## src/rtl/hazard_stall_unit_if.sv

```systemverilog
// Pipeline hazard interface: OF/EX instruction view and the stall/flush controls.
// The pipeline (master) drives the stage contents; the hazard unit (slave) drives the controls.
interface hazard_stall_unit_if;
    logic [31:0] instruction_of;
    logic        valid_of;
    logic [31:0] instruction_e;
    logic        valid_e;
    logic        isBranchTaken_E;
    logic        ext_stall;

    logic        stall_pc;
    logic        stall_of;
    logic        bubble_e;
    logic        flush_if;
    logic        flush_of;
    logic [1:0]  hz_state;
    logic [15:0] stall_cnt;
    logic [15:0] flush_cnt;

    modport master (
        output instruction_of, valid_of, instruction_e, valid_e,
               isBranchTaken_E, ext_stall,
        input  stall_pc, stall_of, bubble_e, flush_if, flush_of,
               hz_state, stall_cnt, flush_cnt
    );

    modport slave (
        input  instruction_of, valid_of, instruction_e, valid_e,
               isBranchTaken_E, ext_stall,
        output stall_pc, stall_of, bubble_e, flush_if, flush_of,
               hz_state, stall_cnt, flush_cnt
    );
endinterface

```

## src/rtl/hazard_stall_unit.sv

```systemverilog
// Load-use stall and taken-branch flush control for the OF/EX pipeline boundary,
// with saturating event counters.
//
// state | meaning
// RUN   | no hazard seen last cycle
// STALL | last cycle held PC/OF and inserted a bubble for a load-use hazard
// FLUSH | last cycle squashed IF/OF for a taken branch; OF content is post-flush
module hazard_stall_unit (
    input logic             clk,
    input logic             rst,
    hazard_stall_unit_if.slave hif
);

    typedef enum logic [1:0] {
        RUN   = 2'b00,
        STALL = 2'b01,
        FLUSH = 2'b10
    } hz_state_t;

    localparam logic [4:0] OP_LD  = 5'b01110;
    localparam logic [4:0] OP_ST  = 5'b01111;
    localparam logic [4:0] OP_RET = 5'b10100;
    localparam logic [3:0] REG_RA = 4'd15;

    hz_state_t   state;
    hz_state_t   state_next;
    logic [15:0] stall_cnt;
    logic [15:0] flush_cnt;

    logic [4:0]  of_op;
    logic        of_imm;
    logic [3:0]  of_rs1;
    logic [3:0]  of_rs2;
    logic [4:0]  e_op;
    logic [3:0]  e_rd;

    logic        reads_rs1;
    logic        reads_rs2;
    logic        reads_ra;
    logic        lu;
    logic        lu_eff;
    logic        bf;

    assign of_op  = hif.instruction_of[31:27];
    assign of_imm = hif.instruction_of[26];
    assign of_rs1 = hif.instruction_of[21:18];
    assign of_rs2 = hif.instruction_of[17:14];
    assign e_op   = hif.instruction_e[31:27];
    assign e_rd   = hif.instruction_e[25:22];

    // The rd field of OF, its low bits and the EX immediate side play no part in hazards.
    logic unused_bits;
    assign unused_bits = ^{hif.instruction_of[25:22], hif.instruction_of[13:0],
                           hif.instruction_e[26], hif.instruction_e[21:0]};

    // Store data (rd of st) is forwarded late, so st only depends on its address register.
    always_comb begin
        reads_rs1 = 1'b0;
        reads_rs2 = 1'b0;
        reads_ra  = 1'b0;
        if (of_op <= 5'd7)
            reads_rs1 = 1'b1;
        if ((of_op >= 5'd10) && (of_op <= 5'd12))
            reads_rs1 = 1'b1;
        if ((of_op == OP_LD) || (of_op == OP_ST))
            reads_rs1 = 1'b1;
        if ((of_op <= 5'd12) && !of_imm)
            reads_rs2 = 1'b1;
        if (of_op == OP_RET)
            reads_ra = 1'b1;
    end

    assign lu = hif.valid_e && hif.valid_of && (e_op == OP_LD) &&
                ((reads_rs1 && (of_rs1 == e_rd)) ||
                 (reads_rs2 && (of_rs2 == e_rd)) ||
                 (reads_ra  && (e_rd == REG_RA)));

    assign lu_eff = lu && (state != FLUSH);
    assign bf     = hif.valid_e && hif.isBranchTaken_E;

    always_ff @(posedge clk) begin
        if (rst)
            state <= RUN;
        else
            state <= state_next;
    end

    always_comb begin
        state_next   = state;
        hif.stall_pc = 1'b0;
        hif.stall_of = 1'b0;
        hif.bubble_e = 1'b0;
        hif.flush_if = 1'b0;
        hif.flush_of = 1'b0;
        if (!rst) begin
            if (hif.ext_stall) begin
                hif.stall_pc = 1'b1;
                hif.stall_of = 1'b1;
            end else if (bf) begin
                state_next   = FLUSH;
                hif.flush_if = 1'b1;
                hif.flush_of = 1'b1;
            end else if (lu_eff) begin
                state_next   = STALL;
                hif.stall_pc = 1'b1;
                hif.stall_of = 1'b1;
                hif.bubble_e = 1'b1;
            end else begin
                state_next   = RUN;
            end
        end
    end

    always_ff @(posedge clk) begin
        if (rst) begin
            stall_cnt <= 16'd0;
            flush_cnt <= 16'd0;
        end else if (!hif.ext_stall) begin
            if (bf) begin
                if (flush_cnt != 16'hFFFF)
                    flush_cnt <= flush_cnt + 16'd1;
            end else if (lu_eff) begin
                if (stall_cnt != 16'hFFFF)
                    stall_cnt <= stall_cnt + 16'd1;
            end
        end
    end

    assign hif.hz_state  = state;
    assign hif.stall_cnt = stall_cnt;
    assign hif.flush_cnt = flush_cnt;

endmodule

```

## src/flat_wrapper.sv

```systemverilog
// flat-port wrapper written by rule: the top's interface ports become plain ports
module hazard_stall_unit_flat 
  (clk, rst, hif_instruction_of, hif_valid_of, hif_instruction_e, hif_valid_e, hif_isBranchTaken_E, hif_ext_stall, hif_stall_pc, hif_stall_of, hif_bubble_e, hif_flush_if, hif_flush_of, hif_hz_state, hif_stall_cnt, hif_flush_cnt);
  hazard_stall_unit_if hif_i ();
  input logic clk;
  input logic rst;
  input wire logic [$bits(hif_i.instruction_of)-1:0] hif_instruction_of;
  input wire logic [$bits(hif_i.valid_of)-1:0] hif_valid_of;
  input wire logic [$bits(hif_i.instruction_e)-1:0] hif_instruction_e;
  input wire logic [$bits(hif_i.valid_e)-1:0] hif_valid_e;
  input wire logic [$bits(hif_i.isBranchTaken_E)-1:0] hif_isBranchTaken_E;
  input wire logic [$bits(hif_i.ext_stall)-1:0] hif_ext_stall;
  output wire logic [$bits(hif_i.stall_pc)-1:0] hif_stall_pc;
  output wire logic [$bits(hif_i.stall_of)-1:0] hif_stall_of;
  output wire logic [$bits(hif_i.bubble_e)-1:0] hif_bubble_e;
  output wire logic [$bits(hif_i.flush_if)-1:0] hif_flush_if;
  output wire logic [$bits(hif_i.flush_of)-1:0] hif_flush_of;
  output wire logic [$bits(hif_i.hz_state)-1:0] hif_hz_state;
  output wire logic [$bits(hif_i.stall_cnt)-1:0] hif_stall_cnt;
  output wire logic [$bits(hif_i.flush_cnt)-1:0] hif_flush_cnt;
  assign hif_i.instruction_of = hif_instruction_of;
  assign hif_i.valid_of = hif_valid_of;
  assign hif_i.instruction_e = hif_instruction_e;
  assign hif_i.valid_e = hif_valid_e;
  assign hif_i.isBranchTaken_E = hif_isBranchTaken_E;
  assign hif_i.ext_stall = hif_ext_stall;
  assign hif_stall_pc = hif_i.stall_pc;
  assign hif_stall_of = hif_i.stall_of;
  assign hif_bubble_e = hif_i.bubble_e;
  assign hif_flush_if = hif_i.flush_if;
  assign hif_flush_of = hif_i.flush_of;
  assign hif_hz_state = hif_i.hz_state;
  assign hif_stall_cnt = hif_i.stall_cnt;
  assign hif_flush_cnt = hif_i.flush_cnt;
  hazard_stall_unit u_core (.clk(clk), .rst(rst), .hif(hif_i));
endmodule
```

## config.mk

```make
export PLATFORM = asap7
export DESIGN_NAME = hazard_stall_unit_flat
export DESIGN_NICKNAME = d
export VERILOG_FILES = /design/src/rtl/hazard_stall_unit_if.sv /design/src/rtl/hazard_stall_unit.sv /design/src/flat_wrapper.sv
export SDC_FILE = /design/constraint.sdc
export NUM_CORES = 1
export LEC_CHECK = 0
export BUFFER_PORTS_ARGS = -buffer_cell BUFx2_ASAP7_75t_R
export CELL_PAD_IN_SITES_DETAIL_PLACEMENT = 1
export CELL_PAD_IN_SITES_GLOBAL_PLACEMENT = 2
export CORE_ASPECT_RATIO = 0.75
export CORE_MARGIN = 1.5
export CORE_UTILIZATION = 27
export CORNER = BC
export DETAILED_ROUTE_END_ITERATION = 12
export GPL_TIMING_DRIVEN = 0
export HOLD_SLACK_MARGIN = 5.0
export PLACE_DENSITY = 0.88
export SLEW_MARGIN = 15
export SYNTH_ARGS = -nofsm -noshare
export SYNTH_HDL_FRONTEND = slang
export SYNTH_SLANG_ARGS = --single-unit
```

## constraint.sdc

```tcl
# times in ps, capacitances in fF
create_clock -name clk -period 244 [get_ports clk]
set_clock_uncertainty 10 [all_clocks]
set_input_delay 12.2 -clock clk [delete_from_list [all_inputs] [get_ports clk]]
set_output_delay 12.2 -clock clk [all_outputs]
set_load 2 [all_outputs]
```

==> results of run 1 <==
## worst reg2reg max path, stage delays in order, from the launching register on
cell and delay, ps:
DFFHQNx1 51, OR5x1 42, OR5x1 45, OR5x1 43, OR2x2 22, AOI21x1 9
## report_power, final
group	internal, mW	total, mW	switching, mW
sequential	0.211	0.212	0.00109
clock	0.0616	0.134	0.0726
combinational	0.0275	0.0575	0.0300
total	0.300	0.403	0.104
## state kept, by name (all words and copies together), names as in the netlist
register              flops
u_core.hif.stall_cnt     16
u_core.hif.hz_state       2
u_core.hif.flush_cnt     16
## Yosys cell counts (all sizes together)
master	number	area share
AND3	21	0.063
AOI221	1	0.0069
DFFHQN	34	0.33
INV	48	0.071
OR4	8	0.028
AND5	15	0.065
OA211	4	0.016
NAND2	17	0.050
NOR2	11	0.032
OR2	9	0.027
BUF	13	0.036
OR3	8	0.024
XNOR2	4	0.022
OR5	5	0.020
XOR2	8	0.043
OAI21	3	0.012
AND4	10	0.034
AOI21	5	0.020
AO21	15	0.044
NAND3	1	0.0054
AND2	6	0.018
AO32	1	0.0039
OA21	1	0.0034
AOI211	4	0.024
## final cells by class
type / count / area [µm²] / area share
Buffer: 12 / 0.977 / 0.0259
Clock buffer: 7 / 0.656 / 0.0174
Clock inverter: 1 / 0.0729 / 0.00193
Inverter: 48 / 2.10 / 0.0556
Multi-Input combinational cell: 157 / 16.6 / 0.440
Sequential cell: 34 / 9.91 / 0.263
Tap cell: 66 / 1.92 / 0.0510
Timing Repair Buffer: 75 / 5.50 / 0.146
## stage by stage
step | cells | hold slack [ps] | area (µm²) | total power, mW | setup slack (ps)
after floorplan | 252 | 12.2 | 29.7 | 0.255 | 22.9
after global placement | 384 | 24.1 | 36.4 | 0.274 | 11.6
after detailed placement | 384 | 24.3 | 36.4 | 0.275 | 12.0
after CTS | 398 | 5.20 | 37.6 | 0.405 | 1.25
after global routing | 400 | 5.94 | 37.7 | 0.413 | 5.04
final | 400 | 5.75 | 37.7 | 0.403 | 12.3
## layer usage
metal	global-route usage	vias to the layer above	wire length [µm]
M2	0.116	1333	322
M5	0.0225	0	57
M3	0.103	130	353
M6	0	0	0
M7	0	-	0
M1	-	1028	-
M4	0.0153	60	48
## logic make-up (layout without fill, tap and decap cells)
group,count (synthesis),after routing,synth area share
buf+inv,61,143,0.107
flops,34,34,0.334
xor+xnor,12,12,0.0649
compound gates,34,34,0.129
simple gates,111,111,0.365
## path summary, 6_finish.rpt
kind	endpoint	slack [ps]	cells after the start
hold reg to reg	u_core.hif.flush_cnt[15]	29	1
setup / recovery	u_core.hif.flush_cnt[15]	12	5
setup reg to reg	u_core.hif.flush_cnt[15]	12	5
hold / removal	u_core.hif.flush_cnt[4]	6	4
## timing repair
action,in CTS,in global routing
hold buffers,7,0
pin swaps,1,0
hold endpoints to repair,14,0
endpoints found under the setup margin,2,1
setup buffers,0,2
==> results.md, run 1 <==
* Status: completed
* Synth Net Count at approximately 320
* FILL cells at about 670
* Die width at about 15 µm
* WS Path Type: reg -> reg
* Most frequent cell on the critical path: OR5x1
* Global Route Usage Sum at 0.0527
* # setup viols final at 0
* Max-capacitance violation count at 0
* Global-route wire length before repair at 1270 µm
* CTS tree: done
* Crit-path max FO at 5
* Post-layout minimum cycle time at between 200 and 250 ps
* RSZ-0062 raised after global routing: false
* Number of global-route vias before repair at around 2600
* Sequential area share after synthesis at 0.334
* Final Cycle Share at 0.950
* Initial Util at 0.277
* Largest net degree at the start of global routing at 16
* CTS Buf Count at 5
* Synthesized instance count at approximately 250
* Slew HR at 0.833
* Clk buf depth at 2
* Share of cells above drive strength 1 at 0.389
* Buffers plus inverters on the worst setup path at 0
* DR vias at 2551
* Post-Syn Area at 29.7 µm²
* Clk pin slew, worst setup/hold paths at 17 ps
* Detailed Route WL at a little under 800 µm
* Post-DRT Antenna Nets at 0
* Synth-to-layout area growth at 27.2%
* Worst min-delay path class: in -> reg
* Port Buf Inserts at between 60 and 70
* Most frequent cells in the layout: BUFx2 (84), INVx1 (48), DFFHQNx1 (34)
* Synth warn at 1
* Post-DP HPWL at between 600 and 700 µm
* Drt via density at approximately 6.4
* Sink Count at 34
* #FFs+latches synth at 34
* Placement row count at 33
* Pleak at between 20 and 25 nW
* Finished Core Util at 0.352
* Max stage delay on crit path at between 50 and 60 ps
* CTS Root Cell: BUFx4
* Final Hold Vio Count at 0
* Commonest non-fill, non-tap cell in the layout: BUFx2
* Gpl congestion at between 0.5 and 0.6
* Power density over cell area at between 10000 and 15000 mW/mm²
* Worst Setup SP: u_core.hif.flush_cnt[1]
* Worst setup SP type: flop
* Fmax achieved at 4320 MHz
* Crit path max-delay family: simple AND/OR/NAND/NOR gates
* Fin. max-slew vios at 0
* ANT cells at 0
* TNS Setup at 0 ps
* Core area at roughly 110 µm²
* Post-Syn Area per Cell at ~0.12 µm²
* Die area at approximately 180 µm²
* Routed wire per std cell at a little under 2 µm
* Crit end category: flop
* DR DRC count at 0
* DR iter-0 viols at 26
* # nets final at 403
* Slowest-stage cell, CP: DFFHQNx1
* # IOs at about 110
* H-Tree Depth at 2
* Hold_sp: rst
* Post-CTS sizing at 0
* WP data arrival at ~250 ps
* Crit-path cells: OR5x1, OR5x1, OR5x1, OR2x2, AOI21x1
* Gr ovfl total at 0
* Slew @ Worst Pin at between 50 and 60 ps
* Max VDD drop at about 2.3 mV
* Worst-Skew Late Latency at between 40 and 50 ps
* Distinct cells, synth at 28
* R2R Path Start: u_core.hif.flush_cnt[1]
* DRT Pass-1 Iters at 4
* Die height at 12.1 µm
* WP data required at ~260 ps
No activity file was read; power rests on OpenSTA's default activity.
==> run 2: changes to the inputs <==
Settings changed: ABC_AREA from default to 1, BUFFER_PORTS_ARGS -buffer_cell BUFx2_ASAP7_75t_R to -buffer_cell BUFx4_ASAP7_75t_R, PLACE_DENSITY 0.88 to 0.81.
==> run 2 against run 1 <==
  * Die area grew 27%
  * Flip-flop and latch count is the same
  * First-iteration DRC count shrank 19%
  * Combinational power is 39% higher
  * Wire length is 13% higher
  * Register-to-register slack barely moved
  * Sequential share of layout area is 6.9 points lower
  * Final area is 36% higher
  * Non-clock buffer count increased by 9
==> results.md, run 2 <==
* #FFs+latches synth at 34 (unchanged)
* Post-layout minimum cycle time at 233 ps (+0.837 ps)
* Final Hold Vio Count at 0 (unchanged)
* Largest cells by area after synthesis: DFFHQNx1 (25%), AOI21x1 (11%), NAND2x1 (11%)
* Sink Count at 34 (unchanged)
* Crit-path cells: NOR2x1, AND3x1, AND3x4, NAND2x2, NOR2x1, AOI21x1, BUFx6f, NAND2x1, AOI21x1
* Post-DRT Antenna Nets at 0 (unchanged)
* Post-DP HPWL at 729 µm (+14%)
* Slew @ Worst Pin at 52.0 ps (-1.39 ps)
* WP data required at 264 ps (about the same)
* Finished Core Util at 0.356 (+0.00439)
* Distinct cells, synth at 25 (-11%)
* Crit path depth at 9 (+4)
* Synth-to-layout area growth at 27.9%
* RSZ-0062 raised after global routing: false
* DR DRC count at 0 (unchanged)
* # setup viols final at 0 (unchanged)
* Worst setup SP type: flop
* DR vias at 2879 (+13%)
* Commonest non-fill, non-tap cell in the layout: BUFx4
* Area leader, netlist: DFFHQNx1
* Number of global-route vias before repair at 2969 (+14%)
* Port Buf Inserts at 66 (unchanged)
* Post-Syn Area per Cell at 0.120 µm² (+1.7%)
* Fmax achieved at 4300 MHz (-0.36%)
* Initial Util at 0.278 (+0.00181)
* Post-Syn Area at 40.1 µm² (+35%)
* R2R Path Start: u_core.hif.flush_cnt[0]
* DR iter-0 viols at 21 (-19%)
* Worst Reg2Reg Path Length in Cells at 9 (+4)
* Core area at 144 µm² (+34%)
* Die width at 17.1 µm (+13%)
* Max stage delay on crit path at 48 ps (-3 ps)
* Area of the multi-input gates at 26.6 µm² (+60%)
* ANT cells at 0 (unchanged)
* Max VDD drop at 2.33 mV (-0.56%)
* Largest net degree at the start of global routing at 11 (-5)
* WP data arrival at 252 ps (about the same)
* Global Route Usage Sum at 0.0480 (-0.00474)
* Setup crit end: u_core.hif.flush_cnt[7]
* Ys async rst share at 0 (unchanged)
* # IOs at 109 (unchanged)
* Crit end category: flop
* Sequential area share after synthesis at 0.247 (-0.0869)
* CTS Buf Count at 5 (unchanged)
* Crit path max-delay family: simple AND/OR/NAND/NOR gates
* # nets final at 497 (+23%)
* Worst-Skew Late Latency at 41 ps (about the same)
* Detailed Route WL at 882 µm (+13%)
* Buffers plus inverters on the worst setup path at 1 (+1)
* Drt via density at 5.72 (-10%)
* Worst min-delay path class: in -> reg
* Routed wire per std cell at 1.75 µm (-10%)
* Fin. max-slew vios at 0 (unchanged)
* Global-route wire length before repair at 1410 µm (+11%)
* Status: completed
* Synth Net Count at 405 (+26%)
* Die height at 13.6 µm (+12%)
* Synthesized instance count at 335 (+33%)
* Cell with the most instances after synthesis: INVx1
* Seq. cell area at 9.93 µm² (+0.15%)
* Share of cells above drive strength 1 at 0.393 (+0.00422)
* Pleak at 34.3 nW (+47%)
* R2R Setup Slk at 11 ps (about the same)
* Post-synth top cells: INVx1 (54), NAND2x1 (49), AOI21x1 (39)
* Max-capacitance violation count at 0 (unchanged)
* Placement row count at 38 (+15%)
* Final Cycle Share at 0.953 (+0.00343)
* Crit-path max FO at 10 (+5)
* Most frequent cells in the layout: BUFx4 (71), INVx1 (54), NAND2x1 (49)
* Power Total at 0.422 mW (+4.7%)
* Synth warn at 1 (unchanged)
* CTS tree: done
* WS Path Type: reg -> reg
* Gr ovfl total at 0 (unchanged)
* Slew HR at 0.838 (+0.00434)
* Clk buf depth at 2 (unchanged)
* Gpl congestion at 0.539 (+2.3%)
* WHS Path Cells at 6 (+2)
* FILL cells at 887 (+33%)
* Worst Setup SP: u_core.hif.flush_cnt[0]
* CTS Root Cell: BUFx4
* DRT Pass-1 Iters at 3 (-1)
* H-Tree Depth at 2 (unchanged)
* Predominant post-synthesis flop cell: DFFHQNx1
* Post-synth top area share at 0.247 (-0.0869)
* Slowest-stage cell, CP: DFFHQNx1
* Die area at 231 µm² (+27%)
* Worst R2R End: u_core.hif.flush_cnt[7]
* Power density over cell area at 8240 mW/mm² (-23%)
* Clk pin slew, worst setup/hold paths at 15 ps (-2 ps)
-- run 2: cell count changes after synthesis, sizes merged, moves of 12 or more --
| cell | previous run | this run |
|---|---|---|
| OAI21 | 3 | 26 |
| AND5 | 15 | 0 |
| NOR2 | 11 | 38 |
| AOI21 | 5 | 39 |
| XOR2 | 8 | 24 |
| AO21 | 15 | 3 |
| NAND2 | 17 | 65 |
-- run 2: metrics by stage --
stage          TNS [ps]  cells  worst slack (ps)  cell area (µm²)  hold slack (ps)
6_report              0    503              11.4             51.3             5.44
5_1_grt               0    503             0.727             51.3             7.64
4_1_cts               0    496              2.72             50.7             5.21
3_5_place_dp       -229    477             -19.5             49.0             20.8
3_3_place_gp       -170    477             -17.0             49.0             19.8
2_1_floorplan         0    335             0.635             40.1             14.6
-- run 2: logic make-up after synthesis --
logic type / share of synthesized area
flip-flops: 0.247
buffers and inverters: 0.0902
AO/OA/AOI/OAI: 0.208
AND/OR/NAND/NOR: 0.343
XOR/XNOR: 0.112
-- run 2: how the worst min path moves through the flow --
stage                     slack, ps                   start                       end
after floorplan                  15           hif_ext_stall    u_core.hif.hz_state[1]
after global placement           20                     rst   u_core.hif.stall_cnt[1]
after detailed placement         21                     rst  u_core.hif.stall_cnt[15]
after CTS                         5  hif_instruction_of[31]  u_core.hif.stall_cnt[10]
after global routing              8  hif_instruction_of[31]  u_core.hif.stall_cnt[10]
final                             5  hif_instruction_of[31]  u_core.hif.stall_cnt[10]
-- run 2: where the power goes --
part | internal (mW) | leakage, nW | switching [mW]
sequential | 0.211 | 5.65 | 0.000799
clock | 0.0597 | 0.468 | 0.0713
combinational | 0.0397 | 28.2 | 0.0402
-- run 2: cell type report --
| type | instances | area share |
|---|---|---|
| buffer | 11 | 0.0213 |
| clock buffer | 7 | 0.0128 |
| inverter | 57 | 0.0495 |
| multi-input combinational | 233 | 0.518 |
| sequential | 34 | 0.194 |
| tap | 76 | 0.0432 |
| timing repair buffer | 85 | 0.162 |
-- run 2: tightest hold or removal path, cell delays in order --
cell and delay (ps):
BUFx4 16, AOI21x1 8, NAND2x1 8, NAND3x1 7, OAI21x1 10, AOI21x1 6
-- run 2: timing repair --
item | CTS | global route
setup endpoints to repair | 21 | 19
setup buffers | 5 | 7
gates cloned | 0 | 0
resized for setup | 1 | 1
hold endpoints to repair | 7 | 0
pin swaps | 2 | 2
hold buffers | 7 | 0
-- run 2: layer usage --
| layer | GRT usage | part of all wire | routed length, µm |
|---|---|---|---|
| M7 | 0 | 0 | 0 |
| M6 | 0 | 0 | 0 |
| M5 | 0.0148 | 0.058 | 51 |
| M4 | 0.0224 | 0.063 | 56 |
| M3 | 0.0873 | 0.43 | 382 |
| M2 | 0.111 | 0.44 | 392 |
